===== config.mk =====
export PLATFORM = ihp-sg13g2
export DESIGN_NAME = slow_tick_timer
export DESIGN_NICKNAME = d
export VERILOG_FILES = /design/src/rtl/slow_tick_timer.sv
export SDC_FILE = /design/constraint.sdc
export NUM_CORES = 1
export LEC_CHECK = 0
export BUFFER_PORTS_ARGS = -buffer_cell sg13g2_buf_2
export CAP_MARGIN = 20
export CORE_MARGIN = 22
export CORE_UTILIZATION = 50
export DETAILED_ROUTE_END_ITERATION = 7
export PLACE_DENSITY = 0.72
export SLEW_MARGIN = 20
export SYNTH_ARGS = -nofsm -noshare
export SYNTH_HDL_FRONTEND = slang
export SYNTH_SLANG_ARGS = --single-unit

===== constraint.sdc =====
create_clock -name clk_i -period 1.83 [get_ports clk_i]
set_input_delay 0.183 -clock clk_i [delete_from_list [all_inputs] [get_ports clk_i]]
set_output_delay 0.183 -clock clk_i [all_outputs]
set_load 0.02 [all_outputs]

===== src/rtl/slow_tick_timer.sv =====
// slow_tick_timer
// Synchronizes a divided clock into clk_i, turns each of its rising edges into
// a one-cycle tick, and counts those ticks in a one-shot or periodic
// down-counter that pulses expire_o on the final tick of a count.
//
// state   | meaning
// --------+---------------------------------------------------------------
// ST_IDLE | counter stopped, count_o = 0, waiting for start_i
// ST_RUN  | counting ticks down from the captured load value, busy_o = 1
module slow_tick_timer #(
    parameter int WIDTH       = 16,
    parameter int SYNC_STAGES = 2
) (
    input  logic             clk_i,
    input  logic             rst_i,
    input  logic             div_clk_i,
    input  logic             start_i,
    input  logic             stop_i,
    input  logic             periodic_i,
    input  logic [WIDTH-1:0] load_val_i,
    output logic             tick_o,
    output logic             expire_o,
    output logic             busy_o,
    output logic [WIDTH-1:0] count_o
);

    typedef enum logic {
        ST_IDLE = 1'b0,
        ST_RUN  = 1'b1
    } state_t;

    logic [SYNC_STAGES-1:0] r_sync;
    logic [SYNC_STAGES-1:0] r_vld;
    logic                   r_prev;
    logic                   r_tick;
    logic                   w_edge;

    state_t                 r_state;
    state_t                 w_state_nxt;
    logic [WIDTH-1:0]       r_count;
    logic [WIDTH-1:0]       w_count_nxt;
    logic [WIDTH-1:0]       r_reload;
    logic [WIDTH-1:0]       w_reload_nxt;
    logic                   r_mode;
    logic                   w_mode_nxt;
    logic                   r_expire;
    logic                   w_expire_nxt;
    logic [WIDTH-1:0]       w_load;

    // The last sync stage still holds its reset zero for the first few cycles
    // after reset. Until a real sample has reached it (r_vld), the previous-
    // value flop is held at 1 so a divided clock that is already high at
    // reset release is not mistaken for a fresh rising edge.
    assign w_edge = r_sync[SYNC_STAGES-1] & ~r_prev;

    // Zero would leave RUN with nothing to count; treat it as one tick.
    assign w_load = (load_val_i == '0) ? WIDTH'(1) : load_val_i;

    // Synchronizer chain, edge detector and registered tick.
    always_ff @(posedge clk_i or posedge rst_i) begin
        if (rst_i) begin
            r_sync <= '0;
            r_vld  <= '0;
            r_prev <= 1'b1;
            r_tick <= 1'b0;
        end else begin
            r_sync <= {r_sync[SYNC_STAGES-2:0], div_clk_i};
            r_vld  <= {r_vld[SYNC_STAGES-2:0], 1'b1};
            r_prev <= r_vld[SYNC_STAGES-1] ? r_sync[SYNC_STAGES-1] : 1'b1;
            r_tick <= w_edge;
        end
    end

    // FSM state, counter and holding registers.
    always_ff @(posedge clk_i or posedge rst_i) begin
        if (rst_i) begin
            r_state  <= ST_IDLE;
            r_count  <= '0;
            r_reload <= '0;
            r_mode   <= 1'b0;
            r_expire <= 1'b0;
        end else begin
            r_state  <= w_state_nxt;
            r_count  <= w_count_nxt;
            r_reload <= w_reload_nxt;
            r_mode   <= w_mode_nxt;
            r_expire <= w_expire_nxt;
        end
    end

    // Next-state logic; priority is stop, then start, then tick.
    always_comb begin
        w_state_nxt  = r_state;
        w_count_nxt  = r_count;
        w_reload_nxt = r_reload;
        w_mode_nxt   = r_mode;
        w_expire_nxt = 1'b0;
        case (r_state)
            ST_IDLE: begin
                if (start_i && !stop_i) begin
                    w_state_nxt  = ST_RUN;
                    w_count_nxt  = w_load;
                    w_reload_nxt = w_load;
                    w_mode_nxt   = periodic_i;
                end
            end
            ST_RUN: begin
                if (stop_i) begin
                    w_state_nxt = ST_IDLE;
                    w_count_nxt = '0;
                end else if (start_i) begin
                    w_count_nxt  = w_load;
                    w_reload_nxt = w_load;
                    w_mode_nxt   = periodic_i;
                end else if (w_edge) begin
                    if (r_count == WIDTH'(1)) begin
                        w_expire_nxt = 1'b1;
                        if (r_mode) begin
                            w_count_nxt = r_reload;
                        end else begin
                            w_state_nxt = ST_IDLE;
                            w_count_nxt = '0;
                        end
                    end else begin
                        w_count_nxt = r_count - WIDTH'(1);
                    end
                end
            end
            default: begin
                w_state_nxt = ST_IDLE;
                w_count_nxt = '0;
            end
        endcase
    end

    assign tick_o   = r_tick;
    assign expire_o = r_expire;
    assign busy_o   = (r_state == ST_RUN);
    assign count_o  = r_count;

endmodule


Yosys cells after proc, flatten, opt, wreduce, memory -nomap -nowiden
Cells that the tools add are included.
- register bits: 41
- bits in latches: 0
- RAM bits: 0
- bits in read-only memories: 0
- bits of input ports: 22
- output and inout bits: 19
- logic and storage cells: 51
- memories kept: 0
- $add $sub $neg: 1
- $mul: 0
- div/mod/pow operators: 0
- magnitude comparators: 0
- equality and inequality tests: 5
- shift operators: 0
- multiplexer cells: 28
- bitwise gates (word level): 3
- reduce and logical (&&, ||, !) cells: 5
- operators with widths (cell ; count):
    2-to-1 mux 16 bit ; 9
    case mux 16 bit (2 select lines) ; 2
    == test 16 x 1 -> 1 bit (second input constant) ; 1
    logical NOT 16 bit ; 1
    subtractor 16 x 1 -> 16 bit (second input constant) ; 1
    2-to-1 mux 1 bit ; 15
    != test 2 bit (second input constant) ; 3
    != test 4 bit (second input constant) ; 1
    case mux 1 bit (2 select lines) ; 2
    AND reduction 3 bit ; 1
    NOT 1 bit ; 2
    AND reduction 2 bit ; 1
    bitwise AND 1 bit ; 1
    logical AND 1 bit ; 1
    logical NOT 1 bit ; 1

Depth between registers and ports, before layout
Gate-level depths: netlist (run 1).
- word-level depth: 6
- gate-level depth with buffers: 7
- depth with buffers taken out: 5

Worst setup path after synthesis (run 1)
Ideal clock, no wire load.
- path kind: reg-to-reg
- start point: register r_count[0], in the netlist count_o[0]
- end point: register r_count[13], in the netlist count_o[13]
- library setup time: 0.119 ns
- data arrival time: 1.024 ns
- required time: 1.711 ns
- setup slack: 0.687 ns
- cell stages (with the launch flop): 7
- buffers on the path: 1
- period minus slack after synthesis: 1.143 ns
- cells stage by stage: dfrbpq_1 buf_8 nor4_2 nand4_1 nor2_1 o21ai_1 a21o_1
- longest elaborated chain between the ends: 6
- elaborated cells on any way between the ends: 7
- those cells by class: 1 x add/sub; 1 x eq/ne; 5 x mux
- RTL lines (what ; RTL line ; source):
    start, declared ; 40 ; logic [WIDTH-1:0] r_count;
    start signal, assigned ; 84 ; r_count <= w_count_nxt;
    subtractor 16 x 1 -> 16 bit / == test 16 x 1 -> 1 bit (equally long branches) ; 125, 116 ;
    2-to-1 mux 16 bit (*) ; 116 ; if (r_count == WIDTH'(1)) begin
    2-to-1 mux 16 bit (*) ; 115 ; end else if (w_edge) begin
    2-to-1 mux 16 bit (*) ; 111 ; end else if (start_i) begin
    2-to-1 mux 16 bit (*) ; 108 ; if (stop_i) begin
    case mux 16 bit (2 select lines) (*) ; 98 ; case (r_state)
Every way passes the cells marked *; elsewhere a longest branch is shown, timed or not. The select of a mux whose other input is x is not followed.
A chain may end at the register's enable or synchronous reset.

Worst setup path in the final report (run 1)
- start point: register r_count[2], in the netlist count_o[2]
- end point: register r_count[7], in the netlist count_o[7]
Same word-level chain as after synthesis.

==> results of run 1 <==
-- critical path, delay by kind of cell, from the launching register on --
family / cells / cell delay, ns
AND/OR/NAND/NOR: 3 / 0.73
flip-flops: 1 / 0.23
AO/OA/AOI/OAI: 2 / 0.23
buffers and inverters: 1 / 0.21
-- metal layers --
layer   vias up  GRT usage (%)
Metal5        -              0
Metal3       23           9.92
Metal2      842           15.6
Metal4        0              0
Metal1      965              -
-- cells by family after synthesis --
| group | Yosys count |
|---|---|
| compound gates | 62 |
| xor+xnor | 4 |
| buf+inv | 21 |
| flops | 41 |
| mux | 15 |
| other cells | 1 |
| simple gates | 86 |
-- cell type report --
| cell class | instances | area (µm²) | share of cell area, % |
|---|---|---|---|
| Clock buffer | 9 | 131 | 2.93 |
| Clock inverter | 7 | 38.1 | 0.854 |
| Inverter | 6 | 32.7 | 0.732 |
| Multi-Input combinational cell | 167 | 1760 | 39.5 |
| Sequential cell | 41 | 2010 | 45.0 |
| Tie cell | 1 | 7.26 | 0.163 |
| Timing Repair Buffer | 56 | 479 | 10.7 |
-- stage by stage --
step,std cells,area (µm²),hold slack (ns),utilization (%)
6_report,287,4460,0.0385,57.8
3_5_place_dp,271,4290,0.186,55.6
3_3_place_gp,271,4290,0.184,55.6
2_1_floorplan,230,3970,0.184,-
4_1_cts,287,4460,0.0265,57.8
5_1_grt,287,4460,0.0116,57.8
-- worst max path at each step --
stage	startpoint	endpoint	slack, ns	cells past startpoint
3_5_place_dp	count_o[1]	count_o[7]	0.35	6
4_1_cts	count_o[1]	count_o[7]	0.33	6
6_report	count_o[2]	count_o[7]	0.31	6
3_3_place_gp	count_o[1]	count_o[7]	0.48	6
2_1_floorplan	count_o[0]	count_o[13]	0.69	6
5_1_grt	count_o[1]	count_o[7]	0.23	6
-- state kept, by name (all words and copies together), names as in the netlist --
name and count:
r_reload 16, r_prev 1, r_sync 2, count_o 16
r_mode 1, expire_o 1, tick_o 1, busy_o 1
r_vld 2
-- layout by cell type, fill, tap and decap left out, types with 2 or more instances in the layout --
cell type and count:
buf_2 40, nor2_1 10, nand2b_1 4, and3_1 2
nand2_1 30, a21oi_2 2, nor2b_1 5, a221oi_1 4
xor2_1 2, nor3_1 5, nor4_2 2, dfrbpq_1 41
buf_1 16, a21oi_1 16, xnor2_1 2, o21ai_1 19
inv_1 13, mux2_1 14, nand3_1 5, a21o_1 6
a22oi_1 15, and2_1 2, buf_4 9, nor4_1 9
nand4_1 5
-- power breakdown --
group          switching, mW  total [mW]  internal, mW
combinational          0.171       0.304         0.133
clock                  0.211       0.403         0.192
sequential            0.0603        1.38          1.32
==> summary.txt, run 1 <==
Hold path
  • Worst hold path endpoint: r_sync[0]
  • Hold Path Stages: 1
  • Worst hold start: div_clk_i
  • Min-delay worst type: in -> reg

Synthesis
  • Simple-Gate Fraction of Synth Area: between 10% and 20%
  • Post-synth top area cell: dfrbpq_1
  • Most instantiated library cell after synthesis: dfrbpq_1
  • Share of the synthesized area in the top cell type: 50.6%
  • Mux share of post-synthesis cell area: 6.91%
  • Synthesized instance count: 230
  • Largest cells by area after synthesis: dfrbpq_1 (51%), mux2_1 (6.4%), nand2_1 (5.5%)
  • Xor/xnor share of the synthesized area: between 1 and 1.5%
  • Count of different cell masters after synthesis: 35
  • Post-synth top cells: dfrbpq_1 (41), nand2_1 (30), o21ai_1 (19)
  • Synthesized area per cell: 17.2 µm²
  • Mapped Area: ~4000 µm²
  • Seq cells post-synth: 41
  • Synth Flop Type: dfrbpq_1
  • Compound-Gate Fraction of Synth Area: 16.2%
  • Syn. warnings: 1
  • Sequential element share of the synthesized area: between 50 and 60%
  • Syn_nets: 252
  • Largest family of logic cells by synthesized area: simple AND/OR/NAND/NOR gates

STA
  • Hold Fails Final Rpt: 0
  • Max-fanout violation count: 0
  • Max_slew headroom: roughly 83%
  • Minimum clock period: 1.52 ns
  • RSZ-0062 raised after global routing: no
  • Setup TNS: 0 ns
  • Worst-Margin Slew: roughly 0.44 ns
  • Slew Limit Fails: 0
  • Tcrit/Tclk final: ~83%
  • Final WS setup: between 0.3 and 0.4 ns
  • Clk_skew: 0.00330 ns
  • Count of final setup violators: 0
  • FMAX: about 660 MHz

Floorplan
  • Die W: approximately 130 µm
  • Tapcells: 0
  • Die height: roughly 130 µm
  • I/O pin cnt: 41
  • Placeable Area: 7720 µm²
  • Initial core utilization: 51.4%
  • Die area: ~18000 µm²
  • FP Rows: 23

Route
  • Via count: 1830
  • Pre-antenna DRT Iters: 4
  • Drt wl/cell: around 27 µm
  • Highest Signal Layer: Metal4
  • Vias per cell: approximately 6.4
  • DRC viols: 0
  • Final WL: 7.81 mm
  • Number of routed nets with antenna violations: 0
  • 1st-iter DRT viols: approximately 110
  • Metal2 wire length: just over 4 mm
  • WL Metal4: roughly 190 µm
  • Metal3 routed WL: roughly 3.5 mm

Critical path
  • Critical path startpoint category: register
  • R2r startpoint: count_o[2]
  • Critical path, cell by cell: nor3_1 -> nand4_1 -> nor2_2 -> buf_1 -> a221oi_1 -> a21oi_1
  • CP Class: reg -> reg
  • CP required: slightly below 2 ns
  • Slowest CP cell: nand4_1
  • R2R depth: 6
  • Crit end category: register
  • Slowest stage delay, CP: around 0.30 ns
  • R2R Path End: count_o[7]
  • Max FO, Critical Path: 8
  • Crit path DAT: between 1.5 and 2 ns
  • R2r setup slk: 0.31 ns

Global routing
  • Pin count of the biggest net entering global routing: 9
  • Gr usage total: 6.22%
  • Total global routing overflow: 0
  • Initial antenna violation count: 0
  • Vias in the first global route: 1869
  • Global-route wire length before repair: approximately 12 mm

CTS
  • Hold Buf Count CTS: 0
  • Num CTS Buffers: 9
  • CTS tree: done
  • Root Driver: buf_4
  • # resized after CTS: 0
  • Clock tree buffer depth: 2
  • Htree depth: 3
  • Post-CTS setup buffer count: 0
  • Clock Latency Late Sink: between 0.2 and 0.25 ns
  • CTS Sinks: about 40
  • CTS clk-pin slew, worst paths: 0.04 ns

Placement
  • Routability cong.: roughly 0.49
  • Dpl hpwl: between 6 and 7 mm
  • IO buf count: 40
  • Post-Place Worst Slack: ~0.35 ns

Final layout
  • Fin nets: approximately 300
  • Ant diodes: 0
  • Layout cell share with drive strength beyond 1: 20.6%
  • Fillers: 444
  • Area growth from synthesis to layout: 12.4%

Outcome
  • Outcome: finished clean

Power and ir drop
  • Peak VDD IR: about 5.5 mV
  • Pwr/cell area: roughly 470 nW/µm²
  • Static leakage: 221 nW
  • Total power: 2.09 mW

Run
  • # Max-Cap Violations: 0
(Power assumes the default switching activity.)
==> inputs of run 2 (changes only) <==
--- a/config.mk
+++ b/config.mk
@@ -5,12 +5,13 @@
 export SDC_FILE = /design/constraint.sdc
 export NUM_CORES = 1
 export LEC_CHECK = 0
+export ABC_AREA = 1
 export BUFFER_PORTS_ARGS = -buffer_cell sg13g2_buf_2
 export CAP_MARGIN = 20
 export CORE_MARGIN = 22
 export CORE_UTILIZATION = 50
 export DETAILED_ROUTE_END_ITERATION = 7
-export PLACE_DENSITY = 0.72
+export PLACE_DENSITY = 0.75
 export SLEW_MARGIN = 20
 export SYNTH_ARGS = -nofsm -noshare
 export SYNTH_HDL_FRONTEND = slang
==> constraint.sdc (replaced) <==
create_clock -name clk_i -period 1.31 [get_ports clk_i]
set_input_delay 0.131 -clock clk_i [delete_from_list [all_inputs] [get_ports clk_i]]
set_output_delay 0.131 -clock clk_i [all_outputs]
set_load 0.02 [all_outputs]
==> summary.txt, run 2 <==
STA
  • Count of final setup violators: 0 (unchanged)
  • Minimum clock period: 1.20 ns (-0.323 ns)
  • FMAX: 833 MHz (+27%)
  • Max_slew headroom: 90.7% (+8.1 points)
  • Hold_ws: 0.0993 ns (+0.0608 ns)
  • Worst-Margin Slew: 0.232 ns (-0.204 ns)
  • RSZ-0062 raised after global routing: no
  • Slew Limit Fails: 0 (unchanged)
  • Hold Fails Final Rpt: 0 (unchanged)
  • Tcrit/Tclk final: 91.6% (+8.4 points)
  • Setup TNS: 0 ns (unchanged)
  • Max-fanout violation count: 0 (unchanged)
  • Clk_skew: 0.00607 ns (+0.00277 ns)

CTS
  • Clock tree buffer depth: 2 (unchanged)
  • Num CTS Buffers: 9 (unchanged)
  • Root Driver: buf_4
  • CTS tree: done
  • CTS clk-pin slew, worst paths: 0.04 ns (about the same)
  • Htree depth: 3 (unchanged)
  • CTS Sinks: 41 (unchanged)
  • Clock Latency Late Sink: 0.23 ns (about the same)

Synthesis
  • Post-synth top cells: dfrbpq_1 (41), nand2_1 (34), inv_1 (27), nor2_1 (27), o21ai_1 (27)
  • Seq cells post-synth: 41 (unchanged)
  • Post-synth top area cell: dfrbpq_1
  • Syn_nets: 264 (+4.8%)
  • Mapped Area: 3730 µm² (-5.9%)
  • Largest cells by area after synthesis: dfrbpq_1 (54%), nand2_1 (6.6%), o21ai_1 (6.6%)
  • Sequential element share of the synthesized area: 53.8% (+3.2 points)
  • Most instantiated library cell after synthesis: dfrbpq_1
  • Syn. warnings: 1 (unchanged)
  • Synthesized area per cell: 15.4 µm² (-11%)
  • Synthesized instance count: 242 (+5.2%)
  • Synth Flop Type: dfrbpq_1
  • Count of different cell masters after synthesis: 25 (-29%)
  • Share of the synthesized area in the top cell type: 53.8% (+3.2 points)

Floorplan
  • Initial core utilization: 52.2% (+0.86 points)
  • Die area: 17000 µm² (-4.0%)
  • Die height: 130 µm (-2.0%)
  • FP Rows: 22 (-4.3%)
  • I/O pin cnt: 41 (unchanged)
  • Die W: 130 µm (-2.0%)
  • Tapcells: 0 (unchanged)
  • Placeable Area: 7150 µm² (-7.4%)

Global routing
  • Vias in the first global route: 1942 (+3.9%)
  • Total global routing overflow: 0 (unchanged)
  • Global-route wire length before repair: 12.1 mm (-0.17%)
  • Initial antenna violation count: 0 (unchanged)
  • Pin count of the biggest net entering global routing: 9 (unchanged)
  • Gr usage total: 6.30% (+0.083 points)

Final layout
  • Ant diodes: 0 (unchanged)
  • Fillers: 384 (-14%)
  • Post-Layout Cell Count: 319 (+11%)
  • Commonest non-fill, non-tap cell in the layout: buf_2
  • Most frequent cells in the layout: buf_2 (43), dfrbpq_1 (41), inv_1 (34), nand2_1 (34)
  • Layout cell share with drive strength beyond 1: 20.7% (+0.13 points)
  • Area growth from synthesis to layout: 18.9%
  • Fin nets: 336 (+11%)

Power and ir drop
  • Total power: 2.93 mW (+40%)
  • Static leakage: 192 nW (-13%)
  • Pwr/cell area: 660 nW/µm² (+41%)
  • Peak VDD IR: 6.72 mV (+23%)

Route
  • Pre-antenna DRT Iters: 4 (unchanged)
  • Vias per cell: 5.69 (-11%)
  • Via count: 1814 (-0.87%)
  • Number of routed nets with antenna violations: 0 (unchanged)
  • Drt wl/cell: 23.5 µm (-14%)
  • DRC viols: 0 (unchanged)
  • 1st-iter DRT viols: 84 (-23%)
  • Final WL: 7.50 mm (-4.0%)

Placement
  • Dpl hpwl: 6.01 mm (-1.8%)
  • Routability cong.: 0.500 (+1.5%)
  • IO buf count: 40 (unchanged)
  • DP Cell Count: 297 (+9.6%)

Critical path
  • Max FO, Critical Path: 5 (-3)
  • Critical path, cell by cell: nor2_2 -> nand2_2 -> nor2_2 -> nand2_2 -> inv_2 -> nand3_1 -> buf_1 -> o21ai_1 -> nand2_1 -> nand3b_1
  • Slowest CP cell: dfrbpq_1
  • Crit-path leading delay family: simple AND/OR/NAND/NOR gates
  • CP Class: reg -> reg
  • CP required: 1.41 ns (-0.53 ns)
  • Crit end category: register
  • Crit path DAT: 1.30 ns (-0.33 ns)
  • Worst path bufs/invs: 2 (+1)
  • Critical path startpoint category: register
  • Slowest stage delay, CP: 0.23 ns (-0.07 ns)

Outcome
  • Outcome: finished clean

Run
  • # Max-Cap Violations: 0 (unchanged)

Hold path
  • Min-delay worst type: in -> reg
[run 2: cell types whose count changed after synthesis, sizes merged, moves of 8 or more]
cell    change
nor2       +23
inv        +22
a22oi      -11
mux2       -11
buf         -9
nand2b      +8
nor4        -8
o21ai       +8
[run 2: through the flow]
stage               util [%]  setup WS [ns]  cell area, µm²
global placement        59.0          0.115            4210
finish                  62.1          0.110            4440
detailed placement      59.0         0.0794            4210
global route            62.1        0.00311            4440
floorplan                  -          0.226            3730
CTS                     61.6         0.0475            4400
[run 2: worst paths after layout]
kind	startpoint	depth (start not counted)	to	slack, ns
hold reg to reg	r_vld[0]	0	r_vld[1]	0.20
min in group asynchronous	rst_i	2	busy_o	0.28
setup / recovery	count_o[1]	10	count_o[14]	0.11
max in group asynchronous	rst_i	3	r_reload[9]	0.74
setup reg to reg	count_o[1]	10	count_o[14]	0.11
hold / removal	periodic_i	2	r_mode	0.1
[run 2: metal layers]
layer	global-route usage, %	routed length, µm	vias up
Metal1	-	-	966
Metal2	16.8	4190	826
Metal3	9.34	3150	20
Metal4	0	136	2
Metal5	0	21	-
[run 2: logic make-up after synthesis]
logic type | share of synthesized area (%)
AND/OR/NAND/NOR | 24.2
AO/OA/AOI/OAI | 12.3
flip-flops | 53.8
buffers and inverters | 5.59
XOR/XNOR | 1.94
multiplexers | 1.94
other | 0.194
[run 2: layout make-up]
type | count | area (µm²) | share of cell area, %
repair buffers | 67 | 590 | 13.3
multi-input cells | 166 | 1510 | 34.0
flip-flops and latches | 41 | 2010 | 45.3
tie cells | 1 | 7.26 | 0.164
clock inverters | 7 | 38.1 | 0.859
clock buffers | 9 | 131 | 2.94
inverters | 28 | 154 | 3.48
[run 2: where the power goes]
part,total [mW],internal (mW),switching [mW]
Sequential,1.92,1.85,0.0698
Combinational,0.448,0.187,0.261
Clock,0.559,0.268,0.290
[run 2: repair_timing]
item	4_1_cts	5_1_grt
endpoints found under the hold margin	1	0
hold buffers	1	0
setup endpoints to repair	0	8
resized for setup	0	1
setup buffers	0	5
==> inputs of run 3 (changes only) <==
--- a/config.mk
+++ b/config.mk
@@ -10,6 +10,7 @@
 export CAP_MARGIN = 20
 export CORE_MARGIN = 22
 export CORE_UTILIZATION = 50
+export CTS_BUF_LIST = sg13g2_buf_8
 export DETAILED_ROUTE_END_ITERATION = 7
 export PLACE_DENSITY = 0.75
 export SLEW_MARGIN = 20
==> summary.txt, run 3 (synthesis results as in run 2) <==
Outcome
  • Outcome: finished clean

STA
  • Max-fanout violation count: 0 (unchanged)
  • Tcrit/Tclk final: 91.9% (+0.27 points)
  • Max_slew headroom: 90.8% (about the same)
  • Hold_ws: 0.0501 ns (-0.0492 ns)
  • Minimum clock period: 1.20 ns (+0.00359 ns)
  • FMAX: 831 MHz (-0.30%)
  • Clk_skew: 0.00276 ns (-0.00331 ns)
  • Worst-Margin Slew: 0.230 ns (-0.00211 ns)
  • Slew Limit Fails: 0 (unchanged)
  • RSZ-0062 raised after global routing: no
  • Setup TNS: 0 ns (unchanged)
  • Count of final setup violators: 0 (unchanged)
  • Hold Fails Final Rpt: 0 (unchanged)

Global routing
  • Initial antenna violation count: 0 (unchanged)
  • Global-route wire length before repair: 12.1 mm (about the same)
  • Total global routing overflow: 0 (unchanged)
  • Pin count of the biggest net entering global routing: 9 (unchanged)
  • Gr usage total: 6.28% (-0.018 points)
  • Vias in the first global route: 1930 (-0.62%)

Floorplan
  • FP Rows: 22 (unchanged)
  • Placeable Area: 7150 µm² (unchanged)
  • Die height: 130 µm (unchanged)
  • Die area: 17000 µm² (unchanged)
  • Initial core utilization: 52.2% (unchanged)
  • Tapcells: 0 (unchanged)
  • Die W: 130 µm (unchanged)
  • I/O pin cnt: 41 (unchanged)

Critical path
  • Slowest CP cell: dfrbpq_1
  • CP Class: reg -> reg
  • Critical path startpoint category: register
  • CP required: 1.35 ns (-0.06 ns)
  • Crit path DAT: 1.25 ns (-0.05 ns)
  • Crit end category: register
  • Slowest stage delay, CP: 0.23 ns (about the same)
  • Critical path, cell by cell: nor2_2 -> nand2_2 -> nor2_2 -> nand2_2 -> inv_2 -> nand3_1 -> buf_1 -> o21ai_1 -> nand2_1 -> nand3b_1
  • Max FO, Critical Path: 6 (+1)

Final layout
  • Commonest non-fill, non-tap cell in the layout: buf_2
  • Most frequent cells in the layout: buf_2 (43), dfrbpq_1 (41), inv_1 (34), nand2_1 (34)
  • Post-Layout Cell Count: 318 (-0.31%)
  • Final instance area: 4500 µm² (+1.5%)
  • Fin nets: 335 (-0.30%)
  • Ant diodes: 0 (unchanged)
  • Area growth from synthesis to layout: 20.6%
  • Final core utilization: 63.0% (+0.91 points)
  • Layout cell share with drive strength beyond 1: 20.8% (+0.065 points)

Route
  • DRC viols: 0 (unchanged)
  • Vias per cell: 5.70 (+0.26%)
  • Number of routed nets with antenna violations: 0 (unchanged)
  • Via count: 1813 (-0.055%)
  • Final WL: 7.50 mm (about the same)
  • Pre-antenna DRT Iters: 6 (+2)
  • WL Metal4: 183 µm (+35%)
  • Drt wl/cell: 23.6 µm (+0.27%)
  • 1st-iter DRT viols: 84 (unchanged)
  • Metal3 routed WL: 3.12 mm (-0.98%)
  • Metal2 wire length: 4.19 mm (about the same)

CTS
  • Clock Latency Late Sink: 0.17 ns (-0.06 ns)
  • Htree depth: 3 (unchanged)
  • Clock tree buffer depth: 2 (unchanged)
  • CTS tree: done
  • Num CTS Buffers: 9 (unchanged)
  • CTS Sinks: 41 (unchanged)
  • Hold Buf Count CTS: 0 (-1)
  • Root Driver: buf_8
  • CTS clk-pin slew, worst paths: 0.03 ns (about the same)

Hold path
  • Min-delay worst type: in -> reg

Placement
  • IO buf count: 40 (unchanged)
  • DP Cell Count: 297 (unchanged)
  • DP Area: 4210 µm² (unchanged)
  • Dpl hpwl: 6.01 mm (unchanged)
  • Routability cong.: 0.500 (unchanged)

Run
  • # Max-Cap Violations: 0 (unchanged)

Power and ir drop
  • Static leakage: 190 nW (-0.60%)
  • Peak VDD IR: 7.90 mV (+17%)
  • Pwr/cell area: 717 nW/µm² (+8.7%)
[run 3: cell count changes in the layout (fill, tap and decap cells not counted), sizes merged]
| cell | before | now |
|---|---|---|
| dlygate4sd3 | 1 | 0 |
[run 3: power by group]
| group | switching, mW | internal [mW] |
|---|---|---|
| sequential | 0.0701 | 1.86 |
| clock | 0.336 | 0.520 |
| combinational | 0.261 | 0.186 |
[run 3: metal layers]
layer	GRT usage, %	vias up	part of all wire, %
Metal1	-	966	-
Metal2	16.9	818	56
Metal3	9.17	29	42
Metal4	0	0	2.4
Metal5	0	-	0
[run 3: what timing repair did]
action,in CTS,in global routing
gates resized for setup,0,1
setup buffers,0,5
setup endpoints to repair,0,6
[run 3: critical path, delay by kind of cell, from the launching register on]
kind / cells / cell delay, ns
simple gates: 7 / 0.65
buf+inv: 2 / 0.15
flops: 1 / 0.23
compound gates: 1 / 0.04
[run 3: layout make-up]
class | instances | area [µm²]
clock buffer | 9 | 212
clock inverter | 7 | 38.1
fill | 377 | 2640
inverter | 28 | 154
multi-input combinational | 166 | 1510
sequential | 41 | 2010
tie | 1 | 7.26
timing repair buffer | 66 | 573
[run 3: path summary, 6_finish.rpt]
path	to	slack (ns)	cells past startpoint	from
max	count_o[14]	0.11	10	count_o[0]
min	r_sync[0]	0.05	1	div_clk_i
max reg2reg	count_o[14]	0.11	10	count_o[0]
min reg2reg	r_vld[1]	0.19	0	r_vld[0]
max in group asynchronous	r_reload[9]	0.68	3	rst_i
min in group asynchronous	r_mode	0.34	2	rst_i
[run 3: metrics by stage]
step	setup WS, ns	power (mW)
final	0.106	3.23
after global routing	0.00748	3.35
after CTS	0.0487	3.24
after detailed placement	0.0794	2.38
after global placement	0.115	2.37
after floorplan	0.226	2.20
